$ cat src/rtl/cpu_trace_monitor.sv
// cpu_trace_monitor: data-memory store tracer with run control.
// Stores that hit the address window while in RUN are timestamped into a
// show-ahead FIFO. The block halts itself when the PC reaches STOP_ADDR.
// Ports:
//   CLK, RST                 clock, async active-high reset
//   enable_i, clear_i        arm tracing / synchronous flush and restart
//   inst_mem_address_i       CPU program counter
//   data_mem_*_i             store address, data and write strobe
//   win_lo_i, win_hi_i       inclusive capture window
//   rd_en_i, rd_*_o          FIFO pop and head entry
//   count_o, overflow_o, dropped_o   occupancy and drop statistics
//   cycle_o, halted_o        run-cycle counter and halted flag
module cpu_trace_monitor #(
  parameter int unsigned DATA_W = 32,
  parameter int unsigned ADDR_W = 32,
  parameter int unsigned DEPTH  = 16,
  parameter int unsigned CYC_W  = 32,
  parameter logic [ADDR_W-1:0] STOP_ADDR = ADDR_W'(187)
) (
  input  logic                       CLK,
  input  logic                       RST,
  input  logic                       enable_i,
  input  logic                       clear_i,
  input  logic [ADDR_W-1:0]          inst_mem_address_i,
  input  logic [ADDR_W-1:0]          data_mem_address_i,
  input  logic [DATA_W-1:0]          data_mem_in_data_i,
  input  logic                       data_mem_WE_i,
  input  logic [ADDR_W-1:0]          win_lo_i,
  input  logic [ADDR_W-1:0]          win_hi_i,
  input  logic                       rd_en_i,
  output logic                       rd_valid_o,
  output logic [ADDR_W-1:0]          rd_addr_o,
  output logic [DATA_W-1:0]          rd_data_o,
  output logic [CYC_W-1:0]           rd_cycle_o,
  output logic [$clog2(DEPTH):0]     count_o,
  output logic                       overflow_o,
  output logic [15:0]                dropped_o,
  output logic [CYC_W-1:0]           cycle_o,
  output logic                       halted_o
);

  localparam int unsigned PtrW = $clog2(DEPTH);
  localparam int unsigned CntW = PtrW + 1;
  localparam int unsigned EntW = ADDR_W + DATA_W + CYC_W;

  typedef enum logic [1:0] {StIdle, StRun, StHalted} state_e;

  state_e              state_q, state_d;
  logic [CYC_W-1:0]    cycle_q, cycle_d;
  logic [PtrW-1:0]     wr_ptr_q, wr_ptr_d, rd_ptr_q, rd_ptr_d;
  logic [CntW-1:0]     count_q, count_d;
  logic                overflow_q, overflow_d;
  logic [15:0]         dropped_q, dropped_d;
  logic [EntW-1:0]     mem_q [DEPTH];
  logic [EntW-1:0]     last_q, last_d;

  logic                in_window, push_req, full, empty, pop, push, drop;
  logic [EntW-1:0]     new_ent, head_ent, out_ent;

  // An inverted window (lo > hi) can never satisfy both bounds.
  assign in_window = (data_mem_address_i >= win_lo_i) && (data_mem_address_i <= win_hi_i);
  assign full      = (count_q == CntW'(DEPTH));
  assign empty     = (count_q == '0);
  assign push_req  = (state_q == StRun) && data_mem_WE_i && in_window && !clear_i;
  assign pop       = rd_en_i && !empty && !clear_i;
  // Full FIFO still accepts a push when the head is leaving on the same edge.
  assign push      = push_req && (!full || pop);
  assign drop      = push_req && full && !pop;
  assign new_ent   = {data_mem_address_i, data_mem_in_data_i, cycle_q};
  assign head_ent  = mem_q[rd_ptr_q];

  always_comb begin
    state_d = state_q;
    unique case (state_q)
      StIdle:   if (enable_i) state_d = StRun;
      StRun: begin
        // Halt wins over a simultaneous enable drop.
        if (inst_mem_address_i == STOP_ADDR) state_d = StHalted;
        else if (!enable_i)                  state_d = StIdle;
      end
      StHalted: state_d = StHalted;
      default:  state_d = StIdle;
    endcase
    if (clear_i) state_d = StIdle;
  end

  always_comb begin
    cycle_d    = cycle_q;
    wr_ptr_d   = wr_ptr_q;
    rd_ptr_d   = rd_ptr_q;
    count_d    = count_q;
    overflow_d = overflow_q;
    dropped_d  = dropped_q;
    last_d     = last_q;
    if (clear_i) begin
      cycle_d    = '0;
      wr_ptr_d   = '0;
      rd_ptr_d   = '0;
      count_d    = '0;
      overflow_d = 1'b0;
      dropped_d  = '0;
    end else begin
      if (state_q == StRun) cycle_d = cycle_q + CYC_W'(1);
      if (push) wr_ptr_d = wr_ptr_q + PtrW'(1);
      if (pop) begin
        rd_ptr_d = rd_ptr_q + PtrW'(1);
        // Remember the popped entry so outputs hold it once empty.
        last_d   = head_ent;
      end
      count_d = count_q + CntW'(push) - CntW'(pop);
      if (drop) begin
        overflow_d = 1'b1;
        if (dropped_q != 16'hFFFF) dropped_d = dropped_q + 16'd1;
      end
    end
  end

  always_ff @(posedge CLK or posedge RST) begin
    if (RST) begin
      state_q    <= StIdle;
      cycle_q    <= '0;
      wr_ptr_q   <= '0;
      rd_ptr_q   <= '0;
      count_q    <= '0;
      overflow_q <= 1'b0;
      dropped_q  <= '0;
      last_q     <= '0;
    end else begin
      state_q    <= state_d;
      cycle_q    <= cycle_d;
      wr_ptr_q   <= wr_ptr_d;
      rd_ptr_q   <= rd_ptr_d;
      count_q    <= count_d;
      overflow_q <= overflow_d;
      dropped_q  <= dropped_d;
      last_q     <= last_d;
    end
  end

  // Storage needs no reset: count_q masks stale slots.
  always_ff @(posedge CLK) begin
    if (push) mem_q[wr_ptr_q] <= new_ent;
  end

  assign out_ent    = empty ? last_q : head_ent;
  assign rd_valid_o = !empty;
  assign rd_addr_o  = out_ent[EntW-1 -: ADDR_W];
  assign rd_data_o  = out_ent[CYC_W +: DATA_W];
  assign rd_cycle_o = out_ent[CYC_W-1:0];
  assign count_o    = count_q;
  assign overflow_o = overflow_q;
  assign dropped_o  = dropped_q;
  assign cycle_o    = cycle_q;
  assign halted_o   = (state_q == StHalted);

endmodule

$ cat config.mk
export PLATFORM = ihp-sg13g2
export DESIGN_NAME = cpu_trace_monitor
export DESIGN_NICKNAME = d
export VERILOG_FILES = /design/src/rtl/cpu_trace_monitor.sv
export SDC_FILE = /design/constraint.sdc
export NUM_CORES = 2
export LEC_CHECK = 0
export ABC_AREA = 1
export CORE_ASPECT_RATIO = 0.6
export CORE_MARGIN = 17
export CORE_UTILIZATION = 24
export DETAILED_ROUTE_END_ITERATION = 10
export DONT_BUFFER_PORTS = 1
export PLACE_DENSITY = 0.46
export SYNTH_ARGS = -nofsm -noshare
export SYNTH_HDL_FRONTEND = slang
export SYNTH_SLANG_ARGS = --single-unit
$ cat constraint.sdc
create_clock -name CLK -period 8.9 [get_ports CLK]
set_input_delay 0 -clock CLK [delete_from_list [all_inputs] [get_ports CLK]]
set_output_delay 0 -clock CLK [all_outputs]
set_load 0.02 [all_outputs]
==> impl_metrics.tcl <==
set metrics [dict create \
    outcome "complete, no violations" \
    r2r-start "count_o[2]" \
    antenna_found_initial 11 \
    cts_resized 0 \
    arrival_ns 4.60 \
    synthDistinctLibCells 35 \
    pin_count 318 \
    netlist_area_sq_um 149000 \
    worst_setup_path_start_kind "input pin" \
    seq_power_share_pct 52.2 \
    fin_util_pct 27.7 \
    taps 0 \
    ant_nets 0 \
    first_pass_iters 5 \
    skew_ns 0.0232 \
    maxCapViolations 0 \
    grt_max_degree 45 \
    synthCells 9060 \
    insertion_delay_ns 0.45 \
    cts.clk_slew.worst_paths_ns 0.03 \
    cts_max_level 5 \
    path_cells "dlygate4sd3_1 > buf_1 > buf_1 > buf_1 > buf_1 > nor2_1 > nand3_1 > a21oi_2 > nand2_2 > nor2b_2 > nand4_1 > buf_2 > buf_1 > buf_1 > buf_1 > buf_1 > o21ai_1" \
    tightest_slew_ns 1.04 \
    cp-startpoint "clear_i" \
    start_util_pct 24.1 \
    grt_pass1_wl_um 546000 \
    drv_fanout 0 \
    area_delta_synth_final_pct 15.0 \
    setup_violations 0 \
    final.period_utilization_pct 48.3 \
    preCtsSetupSlack_ns 4.23 \
    syn_area_per_cell_sq_um 16.5 \
    max_freq_ghz 0.232 \
    drc 0 \
    ir_drop_mv 6.35 \
    wl_per_cell_um 33.9 \
    clock_sinks 1696 \
    switching_share_pct 23.0 \
    hold_violations 0 \
    cp_max_fo 8 \
    routabilityCongestion 0.473 \
    layout.nets 11500 \
    design.core.area_sq_um 619000 \
    die_y_um 645 \
    hold_slack_ns 0.140 \
    rsz0062_at_grt "false" \
    pwr-share-comb_pct 14.6 \
    cp_slowest_cell "nand4_1" \
    grt_pass1_vias 68900 \
    max_slew_margin_pct 58.5 \
    drive_gt1_share_pct 2.87 \
    cts_tree "built" \
    vias 65200 \
    drtIter0Drc 2271 \
    ys_ff_latch 1696 \
    tns_ns 0 \
    power_mw 20.6 \
    worstPathRequired_ns 9.19 \
    p_int_mw 15.8 \
    dp_hpwl_um 296000 \
    row_count 161 \
    synth_warnings 1 \
    via_per_inst 5.77 \
    worst_slack_ns 4.60 \
    wirelength_um 384000 \
    die_x_um 1050 \
    io_buffer_count 0 \
    p_per_area_nw_per_um2 120 \
    grtUsageTotal_pct 7.03 \
    cp_common_cell "buf_1" \
    clkPwrFrac_pct 33.2 \
    power.leakage_nw 28700 \
    cts_buffers 253 \
    postCtsSetupBuffers 0 \
    crit_type "input pin to flip-flop" \
    switching_power_mw 4.73 \
    gr-total-overflow 0 \
    ys.flop_type "dfrbpq_1" \
    cts_root_buf "buf_16" \
    min_path_type "input pin to flip-flop" \
    end_kind "flip-flop" \
    maxSlewViolCount 0 \
    critical-path-top-delay-family "buffers and inverters" \
    cts_buffer_depth 4 \
    critical_path.max_stage_delay_ns 0.93 \
    min_period_ns 4.30 \
    cp_num_buf_inv 10 \
    min_from "data_mem_WE_i" \
    ys_seq_area_share_pct 55.7 \
    die_area_sq_um 679000 \
]
## final timing paths
kind                                 endpoint  slack [ns]  depth (start not counted)
worst max-delay path            mem_q[15][63]        4.60                         17
worst min-delay path               overflow_o        0.14                          6
worst max register to register  mem_q[15][63]        5.26                         14
worst min register to register   mem_q[1][58]        0.28                          2
max in group asynchronous          count_o[2]        6.45                          9
min in group asynchronous          last_q[38]        0.33                          2
## repair_timing
item                       CTS  global route
hold endpoints to repair   831             0
setup endpoints to repair    0             0
hold buffers               104             0
## cell families after synthesis
family / Yosys count / synth area share, %
buffers and inverters: 1174 / 8.70
other: 1 / 0.00486
XOR/XNOR: 5 / 0.0486
flip-flops: 1696 / 55.7
AO/OA/AOI/OAI: 2547 / 16.1
AND/OR/NAND/NOR: 3623 / 19.3
multiplexers: 14 / 0.170
## cells in the mapped netlist (all sizes together) (28+ instances only)
cell	count	area (sq um)
nor3	74	686
dfrbpq	1696	83100
a22oi	117	1270
nand2	2088	15200
buf	836	11100
o21ai	2011	18200
nor2b	28	258
a221oi	126	1830
nor2	241	1790
a21oi	290	2640
nand3	631	5720
inv	338	1900
nand2b	520	4720
## worst min-delay path, stage by stage
cell and delay [ns]:
nand3_1 0.14, a21oi_2 0.14, nand2_2 0.08, nor2_1 0.08
nor2_1 0.07, nor2_1 0.04
## per-layer routing
metal | GRT usage (%) | wire length [um] | share of wire, % | up-vias
Metal5 | 0 | 6 | 0.0016 | -
Metal4 | 0 | 2530 | 0.66 | 4
Metal3 | 14.4 | 212000 | 55 | 413
Metal2 | 13.5 | 170000 | 44 | 30200
Metal1 | - | - | - | 34600
## cell usage in the layout (no fill, tap or decap), drive strengths merged, types with 5 or more instances in the layout
| cell | count |
|---|---|
| a21oi | 290 |
| nor2b | 28 |
| mux2 | 14 |
| and2 | 5 |
| dfrbpq | 1696 |
| nand2 | 2088 |
| a221oi | 126 |
| buf | 1450 |
| nand2b | 520 |
| nor3 | 74 |
| nand3 | 631 |
| tiehi | 1536 |
| dlygate4sd3 | 104 |
| inv | 338 |
| o21ai | 2011 |
| a22oi | 117 |
| xnor2 | 5 |
| nor4 | 16 |
| nand4 | 15 |
| nor2 | 241 |
## metrics by stage
step	cells	instance area, sq um
final	11300	172000
after global routing	11300	172000
after CTS	11300	172000
after global placement	10900	158000
after detailed placement	10900	158000
after floorplan	10600	160000
## state kept, by name (all words and copies together), names as in the netlist
name        flops
wr_ptr_q        4
rd_ptr_q        4
dropped_o      16
mem_q        1536
state_q         2
count_o         5
cycle_o        32
overflow_o      1
last_q         96
## area by class of cell
cell class	count	area (sq um)
Timing Repair Buffer	1289	10300
Tie cell	1536	11100
Clock buffer	265	12000
Multi-Input combinational cell	6189	53200
Fill cell	41900	448000
Antenna cell	2	10.9
Inverter	338	1900
Sequential cell	1696	83100
## power by group through the flow
stage	logic, mW	registers [mW]	clock network, mW
3_5_place_dp	3.05	10.8	0
4_1_cts	3.10	10.8	6.88
2_1_floorplan	1.91	10.8	0
6_report	3.00	10.8	6.84
5_1_grt	3.46	10.8	7.17
3_3_place_gp	3.07	10.8	0
(Power assumes the default switching activity.)
